## config.mk

```make
export PLATFORM = asap7
export DESIGN_NAME = alu_seq
export DESIGN_NICKNAME = d
export VERILOG_FILES = /design/src/rtl/alu_seq.sv
export SDC_FILE = /design/constraint.sdc
export NUM_CORES = 1
export LEC_CHECK = 0
export BUFFER_PORTS_ARGS = -buffer_cell BUFx3_ASAP7_75t_R
export CAP_MARGIN = 10
export CORE_MARGIN = 1.5
export CORE_UTILIZATION = 33
export CORNER = TC
export CTS_BUF_LIST = BUFx2_ASAP7_75t_R BUFx4_ASAP7_75t_R BUFx8_ASAP7_75t_R
export CTS_CLUSTER_SIZE = 30
export DETAILED_ROUTE_END_ITERATION = 10
export SLEW_MARGIN = 25
export SYNTH_ARGS = -nofsm -noshare
export SYNTH_HDL_FRONTEND = slang
export SYNTH_SLANG_ARGS = --single-unit
export TNS_END_PERCENT = 1
```

## constraint.sdc

```tcl
# times in ps, capacitances in fF
create_clock -name clk -period 610 [get_ports clk]
set_clock_uncertainty 10 [all_clocks]
set_input_delay 122 -clock clk [delete_from_list [all_inputs] [get_ports clk]]
set_output_delay 122 -clock clk [all_outputs]
set_load 5 [all_outputs]
```

## src/rtl/alu_seq.sv

```systemverilog
// Sequential ALU: single-cycle logic/arithmetic ops, bit-serial shifts and a shift-add multiplier.
// IDLE accepts a request, BUSY iterates shifts/multiply, DONE holds the result until it is consumed.
module alu_seq #(
    parameter int WIDTH = 16
) (
    input  logic             clk,
    input  logic             rst_n,
    input  logic             in_valid,
    output logic             in_ready,
    input  logic [3:0]       op,
    input  logic [WIDTH-1:0] a,
    input  logic [WIDTH-1:0] b,
    output logic             out_valid,
    input  logic             out_ready,
    output logic [WIDTH-1:0] result,
    output logic [3:0]       flags,
    output logic             err,
    output logic [1:0]       state_dbg
);
    localparam int CW = $clog2(WIDTH);

    localparam logic [1:0] IDLE = 2'd0;
    localparam logic [1:0] BUSY = 2'd1;
    localparam logic [1:0] DONE = 2'd2;

    localparam logic [3:0] OP_MOVB = 4'd0;
    localparam logic [3:0] OP_MOVA = 4'd1;
    localparam logic [3:0] OP_ADD  = 4'd2;
    localparam logic [3:0] OP_SUB  = 4'd3;
    localparam logic [3:0] OP_OR   = 4'd4;
    localparam logic [3:0] OP_AND  = 4'd5;
    localparam logic [3:0] OP_XOR  = 4'd6;
    localparam logic [3:0] OP_XNOR = 4'd7;
    localparam logic [3:0] OP_NOT  = 4'd8;
    localparam logic [3:0] OP_SHL  = 4'd9;
    localparam logic [3:0] OP_SHR  = 4'd10;
    localparam logic [3:0] OP_SAR  = 4'd11;
    localparam logic [3:0] OP_MINU = 4'd12;
    localparam logic [3:0] OP_MUL  = 4'd13;

    logic [1:0]       state;
    logic [3:0]       op_r;
    logic [WIDTH-1:0] a_r;
    logic [WIDTH-1:0] b_r;
    logic [WIDTH-1:0] hi;
    logic [CW-1:0]    cnt;

    logic [WIDTH:0]   sum;
    logic [WIDTH:0]   diff;
    logic [WIDTH-1:0] sc_res;
    logic             sc_c;
    logic             sc_v;
    logic             sc_err;
    logic [3:0]       sc_flags;
    logic [CW-1:0]    shamt;
    logic             is_shift;
    logic [WIDTH-1:0] sh_next;
    logic             sh_out;
    logic [WIDTH:0]   mul_sum;
    logic [WIDTH-1:0] mul_lo;

    // Handshake: a request transfers on a rising edge with in_valid && in_ready; a result
    // transfers on a rising edge with out_valid && out_ready. in_ready is high only in IDLE,
    // out_valid only in DONE, so a new request can never overlap an undelivered result.
    assign in_ready  = (state == IDLE);
    assign out_valid = (state == DONE);
    assign state_dbg = state;

    assign shamt    = b[CW-1:0];
    assign is_shift = (op == OP_SHL) || (op == OP_SHR) || (op == OP_SAR);

    always_comb begin
        sum    = {1'b0, a} + {1'b0, b};
        diff   = {1'b0, a} - {1'b0, b};
        sc_res = '0;
        sc_c   = 1'b0;
        sc_v   = 1'b0;
        sc_err = 1'b0;
        case (op)
            OP_MOVB: sc_res = b;
            OP_MOVA: sc_res = a;
            OP_ADD: begin
                sc_res = sum[WIDTH-1:0];
                sc_c   = sum[WIDTH];
                sc_v   = (a[WIDTH-1] == b[WIDTH-1]) && (sum[WIDTH-1] != a[WIDTH-1]);
            end
            OP_SUB: begin
                sc_res = diff[WIDTH-1:0];
                sc_c   = diff[WIDTH];
                sc_v   = (a[WIDTH-1] != b[WIDTH-1]) && (diff[WIDTH-1] != a[WIDTH-1]);
            end
            OP_OR:   sc_res = a | b;
            OP_AND:  sc_res = a & b;
            OP_XOR:  sc_res = a ^ b;
            OP_XNOR: sc_res = ~(a ^ b);
            OP_NOT:  sc_res = ~a;
            // Zero-length shift completes immediately with the operand unchanged.
            OP_SHL, OP_SHR, OP_SAR: sc_res = a;
            OP_MINU: sc_res = (a < b) ? a : b;
            OP_MUL:  sc_res = '0;
            default: sc_err = 1'b1;
        endcase
    end

    assign sc_flags = sc_err ? 4'b0000 : {sc_res[WIDTH-1], (sc_res == '0), sc_c, sc_v};

    always_comb begin
        sh_next = a_r;
        sh_out  = 1'b0;
        case (op_r)
            OP_SHL: begin
                sh_next = {a_r[WIDTH-2:0], 1'b0};
                sh_out  = a_r[WIDTH-1];
            end
            OP_SHR: begin
                sh_next = {1'b0, a_r[WIDTH-1:1]};
                sh_out  = a_r[0];
            end
            OP_SAR: begin
                sh_next = {a_r[WIDTH-1], a_r[WIDTH-1:1]};
                sh_out  = a_r[0];
            end
            default: ;
        endcase
    end

    // {hi, b_r} is the product register; the multiplier is consumed from b_r's LSB.
    assign mul_sum = {1'b0, hi} + (b_r[0] ? {1'b0, a_r} : '0);
    assign mul_lo  = {mul_sum[0], b_r[WIDTH-1:1]};

    always_ff @(posedge clk or negedge rst_n) begin
        if (!rst_n) begin
            state  <= IDLE;
            op_r   <= '0;
            a_r    <= '0;
            b_r    <= '0;
            hi     <= '0;
            cnt    <= '0;
            result <= '0;
            flags  <= '0;
            err    <= 1'b0;
        end else begin
            case (state)
                IDLE: begin
                    if (in_valid) begin
                        op_r <= op;
                        a_r  <= a;
                        b_r  <= b;
                        hi   <= '0;
                        if (op == OP_MUL) begin
                            cnt   <= CW'(WIDTH - 1);
                            state <= BUSY;
                        end else if (is_shift && (shamt != '0)) begin
                            cnt   <= shamt - CW'(1);
                            state <= BUSY;
                        end else begin
                            result <= sc_res;
                            flags  <= sc_flags;
                            err    <= sc_err;
                            state  <= DONE;
                        end
                    end
                end
                BUSY: begin
                    cnt <= cnt - CW'(1);
                    if (op_r == OP_MUL) begin
                        hi  <= mul_sum[WIDTH:1];
                        b_r <= mul_lo;
                    end else begin
                        a_r <= sh_next;
                    end
                    if (cnt == '0) begin
                        state <= DONE;
                        err   <= 1'b0;
                        if (op_r == OP_MUL) begin
                            result <= mul_lo;
                            flags  <= {mul_lo[WIDTH-1], (mul_lo == '0), (|mul_sum[WIDTH:1]), 1'b0};
                        end else begin
                            result <= sh_next;
                            flags  <= {sh_next[WIDTH-1], (sh_next == '0), sh_out, 1'b0};
                        end
                    end
                end
                DONE: begin
                    if (out_ready) state <= IDLE;
                end
                default: state <= IDLE;
            endcase
        end
    end

endmodule

```

==> impl_metrics.yaml, run 1 <==
status:
  status: "finished clean"
yosys:
  synth_cells: 1162
  synthTopCellsByArea: "DFFASRHQNx1, AO21x1, XNOR2x2"
  synth_most_common_cell: "AO21x1"
  synth.distinct_cells: 45
  synth_top_cell_by_area: "DFFASRHQNx1"
  synth_seq_area_share_pct: 20.9
  syn_area_um2: 141
  yosys_most_used_dff: "DFFASRHQNx1"
  yosysTopAreaCellShare_pct: 20.9
  ys_ff_latch: 78
  yosys-top-cells-count: "AO21x1, INVx1, BUFx2, DFFASRHQNx1, OA211x2"
  synthArstFlopShare_pct: 100
  synth.avg_cell_area_um2: 0.122
  ys.warnings.count: 1
run:
  maxCapViolations: 0
cts:
  cts_resized: 0
  clk_pin_slew_ps: 29
  clock_sinks: 78
  h-tree-depth: 3
  clock_latency_ps: 69
  root_buffer: "BUFx4"
  postCtsSetupRepairBufs: 0
  cts_tree: "done"
  cts_buffers: 9
  cts_max_path_buffers: 2
  cts_hold_buf: 0
sta:
  rsz0062_at_grt: "no"
  max_slew_margin_pct: 38.9
  tightest_slew_ps: 195
  hold_violations: 0
  fin_crit_sh_pct: 91.0
  finalSetupViolations: 0
  layout_min_cycle_time_ps: 555
  setup_ws_ps: 54.9
  fmax_mhz: 1800
  drv_slew: 0
  setup_tns_ps: 0
cells_and_area:
  nFillCells: 2120
  area_growth_pct: 8.30
  drive_above_1_share_pct: 37.7
  diodes: 0
  final_cells: 1412
  nets: 1298
detailed_routing:
  wl_m4_um: 433
  postRouteAntennaNets: 0
  routedWlPerCell_um: 2.77
  viasPerCell: 8.54
  vias: 12100
  wl_mm: 3.92
  drtPass1Iterations: 4
  wl_m3_mm: 1.89
  drc: 0
  drtIter0Drc: 343
  wl_m2_mm: 1.53
global_routing:
  grt_pass1_vias: 10300
  grt_max_degree: 50
  grt_pass1_wl_mm: 5.86
  grt_overflow: 0
  grt_use_total_pct: 8.11
floorplanning:
  die_w_um: 23.7
  die-height_um: 23.7
  die_area_um2: 561
  start_util_pct: 33.4
  rows: 76
  coreArea_um2: 423
  pin_count: 65
power:
  sequentialPowerShare_pct: 28.8
  power.leakage_nw: 116
  powerDensity_mw_per_mm2: 7030
  p_int_w: 0.000564
  p_sw_w: 0.000512
  swShare_pct: 47.6
  p_comb_share_pct: 61.6
  vdd_ir_drop_max_uv: 2640
  clkPwrFrac_pct: 9.6
worst_setup_path:
  cp_max_fo: 32
  end_kind: "flip-flop"
  startpoint_type: "flip-flop"
  arrival_ps: 607
  worstPathRequired_ps: 662
  critPathKind: "flip-flop to flip-flop"
placement:
  portBuffers: 64
  dpl.cell_count: 1396
  hpwl_mm: 3.02
  dp_slack_ps: 11.4
  place.gp.congestion: 0.604
min_path:
  min_path_type: "flip-flop to flip-flop"
==> worst max-delay path, cell delays in order (launching register included) <==
cell and delay [ps]:
DFFASRHQNx1 70, BUFx3 54, INVx1 70, AND4x1 37, AO31x2 22, AO221x1 45, NAND2x1 24, XNOR2x2 39
OR5x1 40, OR5x1 51, OR5x1 47, AO221x1 30
==> power by group through the flow <==
| stage | Sequential (W) | Clock [W] | Combinational (W) |
|---|---|---|---|
| floorplan | 0.000275 | 0 | 0.000583 |
| global placement | 0.000314 | 0 | 0.000656 |
| detailed placement | 0.000314 | 0 | 0.000659 |
| CTS | 0.000309 | 0.000104 | 0.000660 |
| global route | 0.000315 | 0.000109 | 0.000689 |
| finish | 0.000310 | 0.000103 | 0.000662 |
==> registers in the layout, indices dropped and copies added, names as in the netlist <==
name	cells
hi	16
a_r	16
cnt	4
b_r	16
op_r	4
result	16
err	1
state_dbg	2
flags	3
==> kinds of logic (layout without fill, tap and decap cells) <==
logic type	after synthesis	count (layout)	synth area share (%)
compound gates	462	462	39.0
xor+xnor	78	78	8.87
fa+ha+maj	25	25	2.48
buf+inv	211	232	8.84
flops	78	78	20.9
other cells	1	78	0.0310
simple gates	307	307	19.9
==> per-layer routing <==
metal	GRT usage (%)	part of all wire, %
M6	0	0
M5	1.21	1.5
M2	20.1	39
M4	1.81	11
M3	16.2	48
M7	0	0
==> final timing paths <==
path,startpoint,end,slack (ps),cells past startpoint
worst max-delay path,b_r[0]$_DFFE_PN0P_,flags[1]$_DFFE_PN0P_,55,11
worst min-delay path,result[9]$_DFFE_PN0P_,result[9]$_DFFE_PN0P_,47,1
worst max register to register,b_r[0]$_DFFE_PN0P_,flags[1]$_DFFE_PN0P_,55,11
worst min register to register,result[9]$_DFFE_PN0P_,result[9]$_DFFE_PN0P_,47,1
max in group asynchronous,rst_n,hi[1]$_DFFE_PN0P_,424,2
min in group asynchronous,rst_n,result[2]$_DFFE_PN0P_,55,1
==> layout make-up <==
class	instances	area, um^2	share of cell area [%]
Sequential cell	78	29.6	19.3
Timing Repair Buffer	109	9.54	6.24
Clock inverter	6	1.06	0.696
Multi-Input combinational cell	872	99.1	64.8
Tie cell	78	3.41	2.23
Inverter	107	4.71	3.08
Clock buffer	10	1.09	0.715
Tap cell	152	4.43	2.90
==> cells in the final DEF (no fill, tap or decap), types with 12 or more instances in the layout <==
master and instances:
AO21x1 127, BUFx3 109, INVx1 105, DFFASRHQNx1 78, TIEHIx1 78, OA211x2 65
NAND2x1 62, OA21x2 60, XNOR2x2 57, AND2x2 55, NOR2x1 47, AND3x1 46
AOI21x1 33, OR3x1 30, AO221x1 30, OAI21x1 24, OR2x2 24, MAJx2 22
AO32x1 21, XOR2x2 20, OA22x2 17, AO22x1 17, OAI22x1 14, OR4x1 13
AOI22x1 12
==> metrics by stage <==
stage	util, %	hold WS, ps	total power, W	instance area [um^2]
after global placement	35.6	48.7	0.000970	151
after global routing	36.1	49.1	0.00111	153
after floorplan	-	45.2	0.000858	145
after CTS	36.1	47.8	0.00107	153
after detailed placement	35.6	48.9	0.000973	151
final	36.1	47.3	0.00108	153
Note: power is estimated with default switching activity, not from simulation.
==> run 2, diff against run 1 <==
--- a/config.mk
+++ b/config.mk
@@ -8,7 +8,7 @@
 export BUFFER_PORTS_ARGS = -buffer_cell BUFx3_ASAP7_75t_R
 export CAP_MARGIN = 10
 export CORE_MARGIN = 1.5
-export CORE_UTILIZATION = 33
+export CORE_UTILIZATION = 30
 export CORNER = TC
 export CTS_BUF_LIST = BUFx2_ASAP7_75t_R BUFx4_ASAP7_75t_R BUFx8_ASAP7_75t_R
 export CTS_CLUSTER_SIZE = 30
==> impl_metrics.yaml, run 2 (synthesized netlist as in run 1, its figures left out) <==
detailed_routing:
  drc: 0
  wl_mm: 3.96
  routedWlPerCell_um: 2.78
  postRouteAntennaNets: 0
  viasPerCell: 8.46
  drtPass1Iterations: 6
  drtIter0Drc: 366
  vias: 12100
sta:
  rsz0062_at_grt: "no"
  layout_min_cycle_time_ps: 557
  final.hold.worst_slack_ps: 49.0
  setup_tns_ps: 0
  setup_ws_ps: 53.3
  hold_violations: 0
  drv_slew: 0
  fin_crit_sh_pct: 91.3
  fmax_mhz: 1800
  tightest_slew_ps: 231
  max_slew_margin_pct: 27.7
  finalSetupViolations: 0
cts:
  clock_sinks: 78
  postCtsSetupRepairBufs: 0
  cts_hold_buf: 0
  root_buffer: "BUFx8"
  h-tree-depth: 3
  cts_max_path_buffers: 2
  cts_tree: "done"
  cts_resized: 0
  cts_buffers: 9
  clock_latency_ps: 56
  clk_pin_slew_ps: 21
min_path:
  hold_depth: 1
  min_path_type: "flip-flop to flip-flop"
placement:
  dp_slack_ps: 17.0
  portBuffers: 64
  hpwl_mm: 3.08
  place.gp.congestion: 0.594
cells_and_area:
  utilization_pct: 33.4
  area_growth_pct: 9.24
  drive_above_1_share_pct: 38.1
  layout_common_cells: "AO21x1, BUFx3, INVx1"
  layout_commonest_cell: "AO21x1"
  nets: 1307
  diodes: 0
global_routing:
  grt_pass1_wl_mm: 5.93
  grt_pass1_vias: 10300
  grt_use_total_pct: 7.52
  grt_overflow: 0
  grt_max_degree: 54
floorplanning:
  start_util_pct: 30.6
  pin_count: 65
  die_w_um: 24.7
  rows: 79
  die-height_um: 24.7
  coreArea_um2: 462
  die_area_um2: 610
worst_setup_path:
  critPathTopFamily: "simple AND/OR/NAND/NOR gates"
  path_depth: 14
  cp_slowest_stage_delay_ps: 80
  rr_worst_depth: 14
  critPathKind: "flip-flop to flip-flop"
  crit_path_top_delay_cell: "DFFASRHQNx1"
  end_kind: "flip-flop"
  path_cells: "OR3x1, INVx1, FAx1, OA21x2, OA33x2, AND2x2, XNOR2x2, INVx1, AND5x1, INVx1, OR5x1, OR5x1, OR5x1, AO221x1"
  startpoint_type: "flip-flop"
  worstPathRequired_ps: 649
  cp_max_fo: 6
  arrival_ps: 595
  cp_num_buf_inv: 3
status:
  status: "finished clean"
power:
  powerDensity_mw_per_mm2: 7110
  power.leakage_nw: 118
  power_w: 0.00110
  vdd_ir_drop_max_uv: 4620
run:
  maxCapViolations: 0
==> run 2: cell count changes in the layout (fill, tap and decap cells not counted), sizes merged <==
cell,before,now
CKINVDC,2,1
BUF,119,127
INV,111,112
==> run 2: final timing paths <==
kind	from	to	slack, ps
hold reg to reg	result[4]$_DFFE_PN0P_	result[4]$_DFFE_PN0P_	49
setup reg to reg	a_r[0]$_DFFE_PN0P_	flags[1]$_DFFE_PN0P_	53
hold / removal	result[4]$_DFFE_PN0P_	result[4]$_DFFE_PN0P_	49
min in group asynchronous	rst_n	result[11]$_DFFE_PN0P_	81
max in group asynchronous	rst_n	hi[0]$_DFFE_PN0P_	395
setup / recovery	a_r[0]$_DFFE_PN0P_	flags[1]$_DFFE_PN0P_	53
==> run 2: metrics by stage <==
step                instances  instance area (um^2)
CTS                      1426                   154
global placement         1411                   152
floorplan                1239                   145
finish                   1426                   154
global route             1426                   154
detailed placement       1411                   152
==> run 2: final cells by class <==
type | count | area [um^2]
Fill cell | 2155 | 308
Multi-Input combinational cell | 872 | 99.1
Sequential cell | 78 | 29.6
Timing Repair Buffer | 118 | 10.5
Inverter | 107 | 4.71
Tap cell | 158 | 4.61
Tie cell | 78 | 3.41
Clock buffer | 9 | 1.57
Clock inverter | 6 | 0.773
==> run 2: per-layer routing <==
layer  global-route usage [%]  wire length [um]  vias up
M1                          -                 -     4347
M2                       18.6              1540     6798
M3                       14.8              1900      863
M4                       2.25               488       53
M5                      0.875                39        0
M6                          0                 0        0
M7                          0                 0        -
==> run 2: where the power goes <==
part / total, W / switching [W] / leakage, nW / internal (W)
logic: 0.000667 / 0.000365 / 102 / 0.000302
registers: 0.000310 / 0.0000838 / 13.2 / 0.000226
clock network: 0.000119 / 0.0000636 / 2.83 / 0.0000556
total: 0.00110 / 0.000512 / 118 / 0.000584
==> run 3, diff against run 2 <==
--- a/config.mk
+++ b/config.mk
@@ -5,6 +5,7 @@
 export SDC_FILE = /design/constraint.sdc
 export NUM_CORES = 1
 export LEC_CHECK = 0
+export ABC_AREA = 1
 export BUFFER_PORTS_ARGS = -buffer_cell BUFx3_ASAP7_75t_R
 export CAP_MARGIN = 10
 export CORE_MARGIN = 1.5
==> impl_metrics.yaml, run 3 <==
sta:
  tightest_slew_ps: 197
  setup_tns_ps: 0
  hold_violations: 0
  fin_crit_sh_pct: 83.9
  layout_min_cycle_time_ps: 512
  fmax_mhz: 1950
  rsz0062_at_grt: "no"
  finalSetupViolations: 0
  drv_slew: 0
  setup_ws_ps: 97.9
  max_slew_margin_pct: 38.5
detailed_routing:
  drtIter0Drc: 225
  wl_m3_mm: 2.12
  wl_m4_um: 412
  postRouteAntennaNets: 0
  routedWlPerCell_um: 2.63
  vias: 12400
  wl_mm: 4.23
  drc: 0
  viasPerCell: 7.69
  drtPass1Iterations: 4
  wl_m2_mm: 1.51
min_path:
  worstHoldStart: "result[13]$_DFFE_PN0P_"
  hold_end: "result[13]$_DFFE_PN0P_"
  min_path_type: "flip-flop to flip-flop"
  hold_depth: 1
worst_setup_path:
  end_kind: "flip-flop"
  timing.rr.end: "flags[1]$_DFFE_PN0P_"
  rr_worst_depth: 14
  critPathKind: "flip-flop to flip-flop"
  startpoint_type: "flip-flop"
  worstPathRequired_ps: 637
  cp_max_fo: 16
  rrSetupSlack_ps: 98
  r2r_start: "b_r[0]$_DFFE_PN0P_"
  arrival_ps: 539
cells_and_area:
  nets: 1483
  diodes: 0
  layout_commonest_cell: "INVx1"
  area_growth_pct: 7.91
  utilization_pct: 32.9
  fin_area_um2: 159
  layout_common_cells: "INVx1, NOR2x1, NAND2x1"
  drive_above_1_share_pct: 18.6
global_routing:
  grt_max_degree: 48
  grt_use_total_pct: 7.81
  grt_pass1_wl_mm: 6.24
  grt_pass1_vias: 10700
  grt_overflow: 0
yosys:
  synthAdderAreaFrac_pct: 0.949
  synth_cells: 1337
  yosys-top-cells-count: "INVx1, NOR2x1, NAND2x1, AO21x1, OAI21x1"
  synth_xor_area_share_pct: 4.13
  synth_most_common_cell: "INVx1"
  synth_seq_area_share_pct: 20.0
  synth_comb_area_leader: "compound AO/OA/AOI/OAI gates"
  synth-compound-area-share_pct: 34.0
  ys_ff_latch: 78
  yosys_most_used_dff: "DFFASRHQNx1"
  synth_top_cell_by_area: "DFFASRHQNx1"
  synthArstFlopShare_pct: 100
  syn_area_um2: 148
  synthTopCellsByArea: "DFFASRHQNx1, NOR2x1, NAND2x1"
  yosysTopAreaCellShare_pct: 20.0
  synth.avg_cell_area_um2: 0.110
  ys.warnings.count: 1
  synth.distinct_cells: 44
  yosys.area_share.simple_pct: 30.3
cts:
  cts_tree: "done"
  cts_max_path_buffers: 2
  cts_hold_buf: 0
  clock_sinks: 78
  cts_buffers: 9
  postCtsSetupRepairBufs: 0
  clock_latency_ps: 56
  root_buffer: "BUFx8"
  h-tree-depth: 3
  clk_pin_slew_ps: 16
  cts_resized: 0
status:
  status: "finished clean"
placement:
  place.gp.congestion: 0.614
  dp_slack_ps: 62.1
  portBuffers: 64
  hpwl_mm: 3.46
  placed_cell_area_um2: 157
power:
  vdd_ir_drop_max_uv: 2070
  powerDensity_mw_per_mm2: 6790
  power.leakage_nw: 114
floorplanning:
  rows: 81
  die-height_um: 25.2
  die_area_um2: 634
  pin_count: 65
  coreArea_um2: 484
  die_w_um: 25.2
  start_util_pct: 30.5
run:
  maxCapViolations: 0
-- run 3: cell types whose count changed in the layout (fill, tap and decap cells not counted), moves of 23 or more --
| cell | previous run | this run |
|---|---|---|
| OAI21x1 | 24 | 97 |
| AOI21x1 | 33 | 82 |
| BUFx3 | 115 | 77 |
| NOR2x1 | 47 | 165 |
| XNOR2x2 | 57 | 13 |
| OA211x2 | 65 | 5 |
| NAND2x1 | 62 | 141 |
| OR2x2 | 24 | 1 |
| INVx1 | 105 | 213 |
-- run 3: report_power, final --
| group | leakage (nW) | internal (W) | switching [W] |
|---|---|---|---|
| combinational | 98.4 | 0.000268 | 0.000424 |
| sequential | 12.9 | 0.000219 | 0.0000529 |
| clock | 2.92 | 0.0000644 | 0.0000547 |
| total | 114 | 0.000551 | 0.000531 |
-- run 3: how the worst max path moves through the flow --
stage / start / to / slack, ps / cells after the start
after floorplan: b[0] / flags[2]$_DFFE_PN0P_ / 129 / 17
after global placement: b[3] / flags[2]$_DFFE_PN0P_ / 68 / 15
after detailed placement: b[3] / flags[2]$_DFFE_PN0P_ / 62 / 15
after CTS: b_r[0]$_DFFE_PN0P_ / flags[1]$_DFFE_PN0P_ / 103 / 14
after global routing: state_dbg[1]$_DFFE_PN0P_ / a_r[12]$_DFFE_PN0P_ / 82 / 8
final: b_r[0]$_DFFE_PN0P_ / flags[1]$_DFFE_PN0P_ / 98 / 14
-- run 3: cell type report --
| type | count | area, um^2 |
|---|---|---|
| Inverter | 224 | 10.1 |
| Sequential cell | 78 | 29.6 |
| Timing Repair Buffer | 77 | 6.74 |
| Fill cell | 2383 | 325 |
| Clock inverter | 4 | 0.248 |
| Tie cell | 78 | 3.41 |
| Multi-Input combinational cell | 972 | 102 |
| Clock buffer | 12 | 2.00 |
| Tap cell | 162 | 4.72 |
-- run 3: metrics by stage --
step	hold slack, ps	std cells	power (W)
after floorplan	44.8	1414	0.000839
final	46.1	1607	0.00108
after global routing	48.7	1607	0.00112
after global placement	47.2	1591	0.000961
after CTS	46.9	1607	0.00108
after detailed placement	47.3	1591	0.000962
-- run 3: routing by layer --
metal / vias to the layer above / share of wire (%) / global-route usage [%]
M1: 4560 / - / -
M2: 6840 / 36 / 17.5
M3: 837 / 50 / 16.5
M7: - / 0 / 0
M5: 2 / 4.4 / 2.52
M4: 113 / 9.7 / 1.27
M6: 0 / 0 / 0
-- run 3: cells by family (layout without fill, tap and decap cells) --
group / after synthesis / after routing
simple gates: 471 / 471
flops: 78 / 78
fa+ha+maj: 9 / 9
other cells: 1 / 78
compound gates: 454 / 454
xor+xnor: 38 / 38
buf+inv: 286 / 317
-- run 3: critical path, cell delays in order (launching register included) --
cell and delay (ps):
DFFASRHQNx1 93, INVx1 74, AO21x1 42, NAND2x1 29, NOR2x1 30, AND2x2 28, NAND2x1 16, NOR2x1 25
NOR2x1 22, OAI21x1 13, XOR2x2 37, NOR3x1 18, AOI21x1 17, OAI21x1 18, NAND2x1 15
